<file path="config.mk">
export PLATFORM = asap7
export DESIGN_NAME = ddr_phase_step_ctrl_flat
export DESIGN_NICKNAME = d
export VERILOG_FILES = /design/src/rtl/ddr_clk_pkg.sv /design/src/rtl/ddr_phase_step_ctrl_if.sv /design/src/rtl/ddr_sync2.sv /design/src/rtl/ddr_phase_step_ctrl.sv /design/src/flat_wrapper.sv
export SDC_FILE = /design/constraint.sdc
export NUM_CORES = 1
export LEC_CHECK = 0
export ABC_AREA = 1
export BUFFER_PORTS_ARGS = -buffer_cell BUFx2_ASAP7_75t_R
export CAP_MARGIN = 20
export CORE_ASPECT_RATIO = 0.6
export CORE_MARGIN = 2
export CORE_UTILIZATION = 55
export CORNER = BC
export DETAILED_ROUTE_END_ITERATION = 6
export GPL_ROUTABILITY_DRIVEN = 1
export PLACE_DENSITY = 0.86
export SYNTH_ARGS = -nofsm -noshare
export SYNTH_HDL_FRONTEND = slang
export SYNTH_SLANG_ARGS = --single-unit
</file>
<file path="constraint.sdc">
# times in ps, capacitances in fF
create_clock -name clk -period 231 [get_ports clk]
set_input_delay 23.1 -clock clk [delete_from_list [all_inputs] [get_ports clk]]
set_output_delay 23.1 -clock clk [all_outputs]
set_load 10 [all_outputs]
</file>
<file path="src/rtl/ddr_clk_pkg.sv">
// Shared types for the DDR read-clock phase sequencer and gowin_ddr_clocking users.
// Phase indices wrap modulo PHASE_STEPS; rotation helpers live here so callers agree on them.
package ddr_clk_pkg;

    localparam int PHASE_STEPS = 16;
    localparam int PHASE_W     = $clog2(PHASE_STEPS);
    localparam int HALF_STEPS  = PHASE_STEPS / 2;

    typedef logic [PHASE_W-1:0] phase_t;

    typedef enum logic [2:0] {
        IDLE,
        SETUP,
        STEP,
        GAP,
        WAIT_LOCK,
        DONE
    } ps_state_t;

    typedef struct packed {
        logic   updn;
        phase_t count;
    } rot_t;

    // Shortest rotation from cur to tgt; a half-turn tie goes forward.
    function automatic rot_t shortest_rot(input phase_t tgt, input phase_t cur);
        phase_t diff;
        rot_t   r;
        diff = tgt - cur;
        if (diff <= phase_t'(HALF_STEPS)) begin
            r.updn  = 1'b1;
            r.count = diff;
        end else begin
            r.updn  = 1'b0;
            r.count = phase_t'(0) - diff;
        end
        return r;
    endfunction

endpackage

</file>
<file path="src/rtl/ddr_phase_step_ctrl_if.sv">
// Request/status bundle between calibration logic (master) and the phase-step sequencer (slave).
// Handshake: a request transfers on a clock edge where target_valid and target_ready are both high.
interface ddr_phase_step_ctrl_if;
    import ddr_clk_pkg::*;

    phase_t    target_phase;
    logic      target_valid;
    logic      target_ready;
    logic      pll_locked;
    logic      phase_step;
    logic      phase_updn;
    phase_t    cur_phase;
    logic      busy;
    logic      done;
    logic      timeout_err;
    ps_state_t dbg_state;

    modport master (
        output target_phase, target_valid, pll_locked,
        input  target_ready, phase_step, phase_updn, cur_phase,
               busy, done, timeout_err, dbg_state
    );

    modport slave (
        input  target_phase, target_valid, pll_locked,
        output target_ready, phase_step, phase_updn, cur_phase,
               busy, done, timeout_err, dbg_state
    );

endinterface

</file>
<file path="src/rtl/ddr_sync2.sv">
// Two-flop synchroniser with asynchronous reset for a slow level signal (PLL lock).
module ddr_sync2 (
    input  logic clk,
    input  logic rst,
    input  logic i_d,
    output logic o_q
);

    logic r_meta;
    logic r_sync;

    always_ff @(posedge clk or posedge rst) begin
        if (rst) begin
            r_meta <= 1'b0;
            r_sync <= 1'b0;
        end else begin
            r_meta <= i_d;
            r_sync <= r_meta;
        end
    end

    assign o_q = r_sync;

endmodule

</file>
<file path="src/rtl/ddr_phase_step_ctrl.sv">
// Turns an absolute read-clock phase request into spaced PLL phase_step pulses along the
// shortest rotation, then waits for re-lock and reports the phase now applied.
module ddr_phase_step_ctrl
    import ddr_clk_pkg::*;
#(
    parameter int RESET_PHASE  = 4,
    parameter int STEP_GAP     = 8,
    parameter int LOCK_TIMEOUT = 4096
) (
    input logic                  clk,
    input logic                  rst,
    ddr_phase_step_ctrl_if.slave bus
);

    localparam int CNT_MAX = (LOCK_TIMEOUT > STEP_GAP) ? LOCK_TIMEOUT : STEP_GAP;
    localparam int CNT_W   = (CNT_MAX > 2) ? $clog2(CNT_MAX) : 1;

    localparam phase_t           RESET_PH  = phase_t'(RESET_PHASE);
    localparam logic [CNT_W-1:0] GAP_LAST  = CNT_W'(STEP_GAP - 2);
    localparam logic [CNT_W-1:0] LOCK_LAST = CNT_W'(LOCK_TIMEOUT - 1);

    ps_state_t        r_state;
    phase_t           r_cur;
    phase_t           r_rem;
    logic             r_updn;
    logic             r_step;
    logic             r_busy;
    logic             r_done;
    logic             r_terr;
    logic [CNT_W-1:0] r_cnt;

    logic w_locked;
    logic w_ready;
    rot_t w_rot;

    ddr_sync2 u_lock_sync (
        .clk (clk),
        .rst (rst),
        .i_d (bus.pll_locked),
        .o_q (w_locked)
    );

    assign w_ready = (r_state == IDLE) && w_locked;
    assign w_rot   = shortest_rot(bus.target_phase, r_cur);

    // r_cur moves on the same edge that raises phase_step, so it always reflects
    // the phase the PLL has been told to apply.
    always_ff @(posedge clk or posedge rst) begin
        if (rst) begin
            r_state <= IDLE;
            r_cur   <= RESET_PH;
            r_rem   <= '0;
            r_updn  <= 1'b0;
            r_step  <= 1'b0;
            r_busy  <= 1'b0;
            r_done  <= 1'b0;
            r_terr  <= 1'b0;
            r_cnt   <= '0;
        end else begin
            r_step <= 1'b0;
            r_done <= 1'b0;
            case (r_state)
                IDLE: begin
                    if (bus.target_valid && w_ready) begin
                        r_busy <= 1'b1;
                        r_terr <= 1'b0;
                        if (w_rot.count == '0) begin
                            r_state <= DONE;
                        end else begin
                            r_updn  <= w_rot.updn;
                            r_rem   <= w_rot.count;
                            r_state <= SETUP;
                        end
                    end
                end
                SETUP: begin
                    r_step  <= 1'b1;
                    r_cur   <= r_updn ? r_cur + phase_t'(1) : r_cur - phase_t'(1);
                    r_rem   <= r_rem - phase_t'(1);
                    r_state <= STEP;
                end
                STEP: begin
                    r_cnt   <= '0;
                    r_state <= GAP;
                end
                GAP: begin
                    if (r_cnt == GAP_LAST) begin
                        r_cnt <= '0;
                        if (r_rem != '0) begin
                            r_step  <= 1'b1;
                            r_cur   <= r_updn ? r_cur + phase_t'(1) : r_cur - phase_t'(1);
                            r_rem   <= r_rem - phase_t'(1);
                            r_state <= STEP;
                        end else begin
                            r_state <= WAIT_LOCK;
                        end
                    end else begin
                        r_cnt <= r_cnt + 1'b1;
                    end
                end
                WAIT_LOCK: begin
                    if (w_locked) begin
                        r_state <= DONE;
                    end else if (r_cnt == LOCK_LAST) begin
                        r_terr  <= 1'b1;
                        r_busy  <= 1'b0;
                        r_state <= IDLE;
                    end else begin
                        r_cnt <= r_cnt + 1'b1;
                    end
                end
                DONE: begin
                    r_done  <= 1'b1;
                    r_busy  <= 1'b0;
                    r_state <= IDLE;
                end
                default: begin
                    r_busy  <= 1'b0;
                    r_state <= IDLE;
                end
            endcase
        end
    end

    assign bus.target_ready = w_ready;
    assign bus.phase_step   = r_step;
    assign bus.phase_updn   = r_updn;
    assign bus.cur_phase    = r_cur;
    assign bus.busy         = r_busy;
    assign bus.done         = r_done;
    assign bus.timeout_err  = r_terr;
    assign bus.dbg_state    = r_state;

endmodule

</file>
<file path="src/flat_wrapper.sv">
// flat-port wrapper written by rule: the top's interface ports become plain ports
module ddr_phase_step_ctrl_flat import ddr_clk_pkg::*;
#(
    parameter int RESET_PHASE  = 4,
    parameter int STEP_GAP     = 8,
    parameter int LOCK_TIMEOUT = 4096
)
  (clk, rst, bus_target_phase, bus_target_valid, bus_pll_locked, bus_target_ready, bus_phase_step, bus_phase_updn, bus_cur_phase, bus_busy, bus_done, bus_timeout_err, bus_dbg_state);
  ddr_phase_step_ctrl_if bus_i ();
  input logic clk;
  input logic rst;
  input wire logic [$bits(bus_i.target_phase)-1:0] bus_target_phase;
  input wire logic [$bits(bus_i.target_valid)-1:0] bus_target_valid;
  input wire logic [$bits(bus_i.pll_locked)-1:0] bus_pll_locked;
  output wire logic [$bits(bus_i.target_ready)-1:0] bus_target_ready;
  output wire logic [$bits(bus_i.phase_step)-1:0] bus_phase_step;
  output wire logic [$bits(bus_i.phase_updn)-1:0] bus_phase_updn;
  output wire logic [$bits(bus_i.cur_phase)-1:0] bus_cur_phase;
  output wire logic [$bits(bus_i.busy)-1:0] bus_busy;
  output wire logic [$bits(bus_i.done)-1:0] bus_done;
  output wire logic [$bits(bus_i.timeout_err)-1:0] bus_timeout_err;
  output wire logic [$bits(bus_i.dbg_state)-1:0] bus_dbg_state;
  assign bus_i.target_phase = bus_target_phase;
  assign bus_i.target_valid = bus_target_valid;
  assign bus_i.pll_locked = bus_pll_locked;
  assign bus_target_ready = bus_i.target_ready;
  assign bus_phase_step = bus_i.phase_step;
  assign bus_phase_updn = bus_i.phase_updn;
  assign bus_cur_phase = bus_i.cur_phase;
  assign bus_busy = bus_i.busy;
  assign bus_done = bus_i.done;
  assign bus_timeout_err = bus_i.timeout_err;
  assign bus_dbg_state = bus_i.dbg_state;
  ddr_phase_step_ctrl #(.RESET_PHASE(RESET_PHASE), .STEP_GAP(STEP_GAP), .LOCK_TIMEOUT(LOCK_TIMEOUT)) u_core (.clk(clk), .rst(rst), .bus(bus_i));
endmodule
</file>
==> impl_metrics.csv, run 1 <==
group,metric,value,unit
pwr,peakVddDrop,3080,uV
placement,place_congestion,0.563,
worst_setup_path,crit_required,254,ps
synthesis,syn_inst,249,
layout,diodes,0,
pwr,p_leak,25.2,nW
worst_setup_path,r2r_setup_slack,9,ps
timing,tightestPinTransition,66.9,ps
placement,portBuffers,20,
floorplan,core_area,57.3,um2
worst_setup_path,cp-end-kind,"flip-flop",
placement,place_area,38.3,um2
worst_setup_path,worstPathArrival,246,ps
worst_setup_path,criticalPathCategory,"flip-flop to flip-flop",
route,drt_pass1_iterations,4,
layout,area_delta_synth_final,16.7,%
worst_setup_path,crit_chain,"NOR2x2 -> AND3x4 -> NAND3x2 -> OAI21x1 -> AOI21x1 -> NAND2x2 -> OAI21x1",
floorplan,floorplan.rows,21,
clock_network,cts_max_level,2,
synthesis,yosysSeqAreaShare,33.4,%
route,drc,0,
grt,grt_pass1_vias,2056,
flow_run,cap_viol_max_count,0,
pwr,p_sw,0.0000873,W
floorplan,dieArea,143,um2
floorplan,initial_utilization,59.5,%
pwr,combPwrFrac,12.4,%
clock_network,numCtsBuffers,5,
timing,slew_headroom,79.1,%
timing,drv_slew,0,
worst_setup_path,r2r_end,"u_core.r_cnt[2]$_DFFE_PP0P_",
route,ant_nets,0,
synthesis,yosys_warnings,1,
worst_setup_path,cp-start-kind,"flip-flop",
pwr,p_sw_share,32.1,%
grt,grt_max_degree,24,
pwr,clkPwrFrac,41.2,%
outcome,status,"finished, final reports clean",
synthesis,ys_types,39,
worst_setup_path,crit_start,"u_core.r_cnt[0]$_DFFE_PP0P_",
grt,globalRouteTotalUtil,5.47,%
grt,grt_pass1_wl,1010,um
worst_setup_path,worstRegToRegCells,7,
clock_network,tritoncts,"built",
clock_network,clock-root-buffer,"BUFx2",
timing,max_freq,4500,MHz
floorplan,die_h,10.1,um
min_path,min_path_type,"input pin to async pin",
pwr,power_density,6840,nW/um2
placement,hpwl,509,um
layout,fillers,265,
floorplan,fp.dieW,14.2,um
clock_network,clk_pin_slew,20,ps
clock_network,clk_latency,37,ps
clock_network,cts_buffer_depth,2,
synthesis,netlist_area,34.1,um2
layout,drive_gt1_share,35.7,%
worst_setup_path,crit_slowest_cell,"DFFASRHQNx1",
timing,hold_viol,0,
clock_network,cts.sinks,30,
synthesis,syn_area_per_cell,0.137,um2
floorplan,io_pins,21,
pwr,p_int,0.000184,W
route,via_per_inst,6.46,
timing,rsz0062_at_grt,"no",
grt,grt-ovfl-total,0,
layout,post-route-cell-area,39.7,um2
route,drt_iter0_drc,45,
timing,min_period,222,ps
timing,finalCritPeriodShare,96.2,%
timing,final.setup_skew,2.74,ps
pwr,sequentialPowerShare,46.4,%
worst_setup_path,worst-path-max-fanout,9,
worst_setup_path,r2r-start,"u_core.r_cnt[0]$_DFFE_PP0P_",
route,wl_per_cell,1.71,um
route,vias,2331,
layout,fin_nets,330,
worst_setup_path,critPathMaxStageDelay,56,ps
synthesis,ys_ff_latch,30,
worst_setup_path,critPathMostFrequentCell,"OAI21x1",
route,wl,617,um
timing,setup_tns,0,ps
timing,finalSetupViolations,0,
==> layer usage <==
layer	vias to the layer above	share of wire (%)	global-route usage, %	routed length (um)
M3	164	44	9.67	273
M7	-	0	0	0
M4	19	12	1.81	76
M1	889	-	-	-
M6	0	0	0	0
M5	2	0.97	0.876	6
M2	1257	42	14.4	259
==> cells in the mapped netlist, drive strengths merged <==
cell / instances / share of area (%)
INV: 47 / 7.4
NAND2: 35 / 11
DFFASRHQN: 30 / 33
NOR2: 22 / 6.5
OAI21: 22 / 7.5
AOI21: 16 / 5.5
AND3: 13 / 4.2
XOR2: 12 / 5.7
AO21: 11 / 2.8
NAND3: 8 / 4.5
AND2: 6 / 1.7
BUF: 6 / 2.1
OA21: 4 / 1.2
OR4: 3 / 0.90
AND4: 2 / 0.60
AOI22: 2 / 0.86
FA: 2 / 1.2
OR2: 2 / 0.60
XNOR2: 2 / 0.94
NOR3: 1 / 0.47
OAI22: 1 / 0.43
OR3: 1 / 0.30
TIEHI: 1 / 0.13
==> registers in the layout, summed over array words and instances, names as in the netlist, 3 cells and up <==
| signal | count |
|---|---|
| u_core.bus.dbg_state | 3 |
| u_core.r_cnt | 12 |
| u_core.r_rem | 4 |
| u_core.bus.cur_phase | 4 |
==> layout by cell type, fill, tap and decap left out, drive strengths merged, types with 3 or more instances in the layout <==
master,Yosys,layout
INV,47,47
BUF,6,47
NAND2,35,35
DFFASRHQN,30,30
TIEHI,1,30
OAI21,22,22
NOR2,22,22
AOI21,16,16
AND3,13,13
XOR2,12,12
AO21,11,11
NAND3,8,8
AND2,6,6
OA21,4,4
OR4,3,3
==> metrics by stage <==
stage / hold slack (ps) / std cells / worst slack [ps] / total power [W] / util, %
after floorplan: 13.1 / 278 / 5.00 / 0.000155 / -
after global placement: 24.2 / 345 / 10.6 / 0.000162 / 66.9
after detailed placement: 24.5 / 345 / 5.67 / 0.000162 / 66.9
after CTS: 5.82 / 354 / 3.21 / 0.000272 / 68.2
after global routing: 5.22 / 361 / 3.70 / 0.000280 / 69.4
final: 5.94 / 361 / 8.69 / 0.000272 / 69.4
==> logic make-up (layout without fill, tap and decap cells) <==
logic type      count (synthesis)  in the layout  synth area share, %
buf+inv                        53             94                 9.55
compound gates                 56             56                 18.3
flops                          30             30                 33.4
simple gates                   93             93                 30.8
fa+ha+maj                       2              2                 1.20
xor+xnor                       14             14                 6.59
other cells                     1             30                0.128
==> critical path: cells and delay by family, from the launching register on <==
| family | cells | cell delay (ps) |
|---|---|---|
| compound gates | 3 | 64 |
| simple gates | 4 | 85 |
| flops | 1 | 56 |
==> power groups by stage <==
stage	Sequential [W]	Combinational [W]	Clock, W
floorplan	0.000130	0.0000254	0
global placement	0.000130	0.0000317	0
detailed placement	0.000130	0.0000321	0
CTS	0.000126	0.0000333	0.000112
global route	0.000126	0.0000353	0.000119
finish	0.000126	0.0000336	0.000112
==> cell type report <==
class | count | area [um2] | area share, %
Timing Repair Buffer | 41 | 3.37 | 8.47
Multi-Input combinational cell | 165 | 19.4 | 48.8
Clock buffer | 6 | 0.539 | 1.36
Tie cell | 30 | 1.31 | 3.30
Inverter | 47 | 2.54 | 6.38
Tap cell | 42 | 1.22 | 3.08
Sequential cell | 30 | 11.4 | 28.6
==> worst max path at each step <==
stage,cells after the start,endpoint,slack [ps]
detailed placement,8,u_core.r_cnt[10]$_DFFE_PP0P_,6
finish,7,u_core.r_cnt[2]$_DFFE_PP0P_,9
global route,9,u_core.r_cnt[7]$_DFFE_PP0P_,4
global placement,8,u_core.r_cnt[10]$_DFFE_PP0P_,11
floorplan,9,u_core.r_rem[1]$_DFFE_PP0P_,5
CTS,8,u_core.r_cnt[10]$_DFFE_PP0P_,3
==> what timing repair did <==
item | CTS | global route
setup buffers | 0 | 7
hold endpoints to repair | 8 | 0
resized for setup | 0 | 0
endpoints found under the setup margin | 0 | 1
hold buffers | 3 | 0
No activity file was read; power rests on OpenSTA's default activity.
==> inputs of run 2 (changes only) <==
ABC_AREA = 0   (was 1)
PLACE_DENSITY = 0.87   (was 0.86)
==> run 2 against run 1 <==
  * Non-clock buffer count increased by 6
  * Sequential power increased by 150%
  * Register-to-register slack got worse by 8 ps
  * Clock skew increased by 0.75 ps
  * Die area decreased by 11%
  * Global-route usage about the same
  * Area after synthesis decreased by 17%
  * Routed wire length decreased by 12%
  * Sequential share of layout area increased by 4.3 points
  * Clock power increased by 34%
  * Sequential cell count unchanged
  * Via count decreased by 9.0%
==> impl_metrics.csv, run 2 <==
group,metric,value,unit
synthesis,syn_area_per_cell,0.142,um2
clock_network,cts_max_level,2,
grt,globalRouteTotalUtil,5.46,%
layout,fin_nets,283,
layout,diodes,0,
clock_network,tritoncts,"built",
timing,final.setup_skew,3.49,ps
clock_network,cts_buffer_depth,2,
worst_setup_path,critPathCapture,"u_core.r_cnt[9]$_DFFE_PP0P_",
placement,portBuffers,20,
synthesis,yosysTopAreaCell,"DFFASRHQNx1",
worst_setup_path,r2r-start,"u_core.r_cnt[4]$_DFFE_PP0P_",
timing,hold_viol,0,
worst_setup_path,crit_start,"u_core.r_cnt[4]$_DFFE_PP0P_",
synthesis,post-synth-top-count-cell,"DFFASRHQNx1",
route,drc,0,
timing,finalSetupViolations,0,
layout,layout_common_cells,"DFFASRHQNx1 (30), TIEHIx1 (30), BUFx2 (28)",
synthesis,yosys_warnings,1,
worst_setup_path,crit_chain,"OR4x1 -> OR5x1 -> OA211x2 -> AOI21x1 -> BUFx6f -> AO21x1 -> OA21x2",
clock_network,clock-root-buffer,"BUFx2",
synthesis,synth_top_cell_area_share,40.2,%
worst_setup_path,worstPathArrival,253,ps
clock_network,clk_pin_slew,22,ps
clock_network,clk_latency,37,ps
outcome,status,"finished, final reports clean",
clock_network,numCtsBuffers,5,
pwr,finalPower,0.00144,W
worst_setup_path,critPathMaxStageDelay,46,ps
worst_setup_path,worstRegToRegCells,7,
synthesis,synth_area_leaders,"DFFASRHQNx1 (40%), OA21x2 (5.8%), OAI21x1 (5.8%), XNOR2x2 (5.7%), INVx1 (4.2%)",
pwr,clkPwrFrac,10.4,%
placement,place_area,33.4,um2
layout,area_delta_synth_final,22.3,%
min_path,min_path_type,"input pin to async pin",
route,wl,546,um
synthesis,ys_types,35,
worst_setup_path,r2r_end,"u_core.r_cnt[9]$_DFFE_PP0P_",
pwr,p_leak,18.9,nW
route,vias,2122,
flow_run,cap_viol_max_count,0,
worst_setup_path,cp_num_cells,7,
grt,grt_pass1_vias,1910,
timing,slew_headroom,71.5,%
synthesis,netlist_area,28.3,um2
worst_setup_path,worst-path-max-fanout,12,
worst_setup_path,r2r_setup_slack,0.7,ps
placement,place_congestion,0.589,
worst_setup_path,worst-path-buf-inv,1,
floorplan,die_h,9.56,um
route,ant_nets,0,
layout,fillers,246,
worst_setup_path,cp-end-kind,"flip-flop",
timing,finalCritPeriodShare,99.7,%
timing,min_period,230,ps
synthesis,syn_inst,199,
timing,drv_slew,0,
pwr,p_sw_share,46.5,%
pwr,p_sw,0.000669,W
synthesis,ys.flop_type,"DFFASRHQNx1",
floorplan,floorplan.rows,19,
floorplan,io_pins,21,
synthesis,ys_top_cells_by_count,"DFFASRHQNx1 (30), INVx1 (27), OA21x2 (16)",
worst_setup_path,cp-start-kind,"flip-flop",
layout,drive_gt1_share,37.6,%
grt,grt-ovfl-total,0,
layout,fin_cells,312,
floorplan,core_area,47.1,um2
timing,tightestPinTransition,91.1,ps
grt,grt_max_degree,18,
floorplan,dieArea,127,um2
pwr,power_density,41600,nW/um2
route,drt_pass1_iterations,6,
layout,regMostFlops,"u_core.r_cnt",
timing,max_freq,4340,MHz
floorplan,initial_utilization,60.1,%
timing,holdWs,2.33,ps
worst_setup_path,crit_required,254,ps
worst_setup_path,criticalPathCategory,"flip-flop to flip-flop",
floorplan,fp.dieW,13.3,um
pwr,sequentialPowerShare,21.5,%
worst_setup_path,critPathTopFamily,"simple AND/OR/NAND/NOR gates",
route,drt_iter0_drc,96,
clock_network,cts.sinks,30,
timing,rsz0062_at_grt,"yes",
route,via_per_inst,6.80,
layout,largest_register_ffs,12,
grt,grt_pass1_wl,908,um
route,wl_per_cell,1.75,um
pwr,combPwrFrac,68.0,%
placement,dp_cells,300,
synthesis,async_reset_ff_share,100,%
pwr,peakVddDrop,11700,uV
placement,hpwl,428,um
layout,post-route-cell-area,34.6,um2
synthesis,yosysSeqAreaShare,40.2,%
synthesis,ys_ff_latch,30,
pwr,p_int,0.000770,W
worst_setup_path,crit_slowest_cell,"DFFASRHQNx1",
[run 2: cells by family after synthesis]
group,count (synthesis),synth area share [%]
compound gates,62,25.6
fa+ha+maj,2,1.44
buf+inv,36,7.26
flops,30,40.2
other cells,1,0.155
xor+xnor,13,7.37
simple gates,55,18.0
[run 2: how the worst min path moves through the flow]
| stage | to | slack [ps] | cells after the start |
|---|---|---|---|
| floorplan | u_core.u_lock_sync.r_meta$_DFF_PP0_ | 13 | 0 |
| global placement | u_core.u_lock_sync.r_meta$_DFF_PP0_ | 24 | 1 |
| detailed placement | u_core.u_lock_sync.r_meta$_DFF_PP0_ | 24 | 1 |
| CTS | u_core.u_lock_sync.r_meta$_DFF_PP0_ | 4 | 2 |
| global route | u_core.bus.phase_step$_DFF_PP0_ | 2 | 2 |
| finish | u_core.u_lock_sync.r_meta$_DFF_PP0_ | 2 | 2 |
[run 2: routing by layer]
metal	vias up	wire [um]	track usage (%)
M5	0	12	1.56
M4	14	70	2.54
M2	1147	223	13.2
M7	-	0	0
M3	164	239	9.43
M6	0	0	0
M1	797	-	-
[run 2: area by class of cell]
class / count / area, um2 / share of cell area (%)
Inverter: 27 / 1.21 / 3.50
Timing Repair Buffer: 47 / 3.85 / 11.1
Tie cell: 30 / 1.31 / 3.79
Clock buffer: 8 / 0.846 / 2.44
Tap cell: 38 / 1.11 / 3.20
Sequential cell: 30 / 11.4 / 32.9
Multi-Input combinational cell: 132 / 14.9 / 43.1
[run 2: stage by stage]
step / TNS [ps] / setup slack [ps] / utilization, %
6_report: 0 / 0.748 / 73.5
5_1_grt: -3.85 / -2.78 / 73.5
4_1_cts: 0 / 0.263 / 73.1
3_5_place_dp: 0 / 5.40 / 71.0
3_3_place_gp: 0 / 11.1 / 71.0
2_1_floorplan: -149 / -17.7 / -
[run 2: power groups by stage]
stage	clock, W	sequential [W]	combinational (W)
floorplan	0	0.000309	0.000855
global placement	0	0.000312	0.000961
detailed placement	0	0.000314	0.000972
CTS	0.000150	0.000309	0.000975
global route	0.000158	0.000313	0.00101
finish	0.000150	0.000310	0.000979
[run 2: what timing repair did]
action,4_1_cts,5_1_grt
endpoints found under the setup margin,0,5
hold endpoints to repair,1,0
hold buffers,2,0
gates resized for setup,0,1
setup buffers,0,2
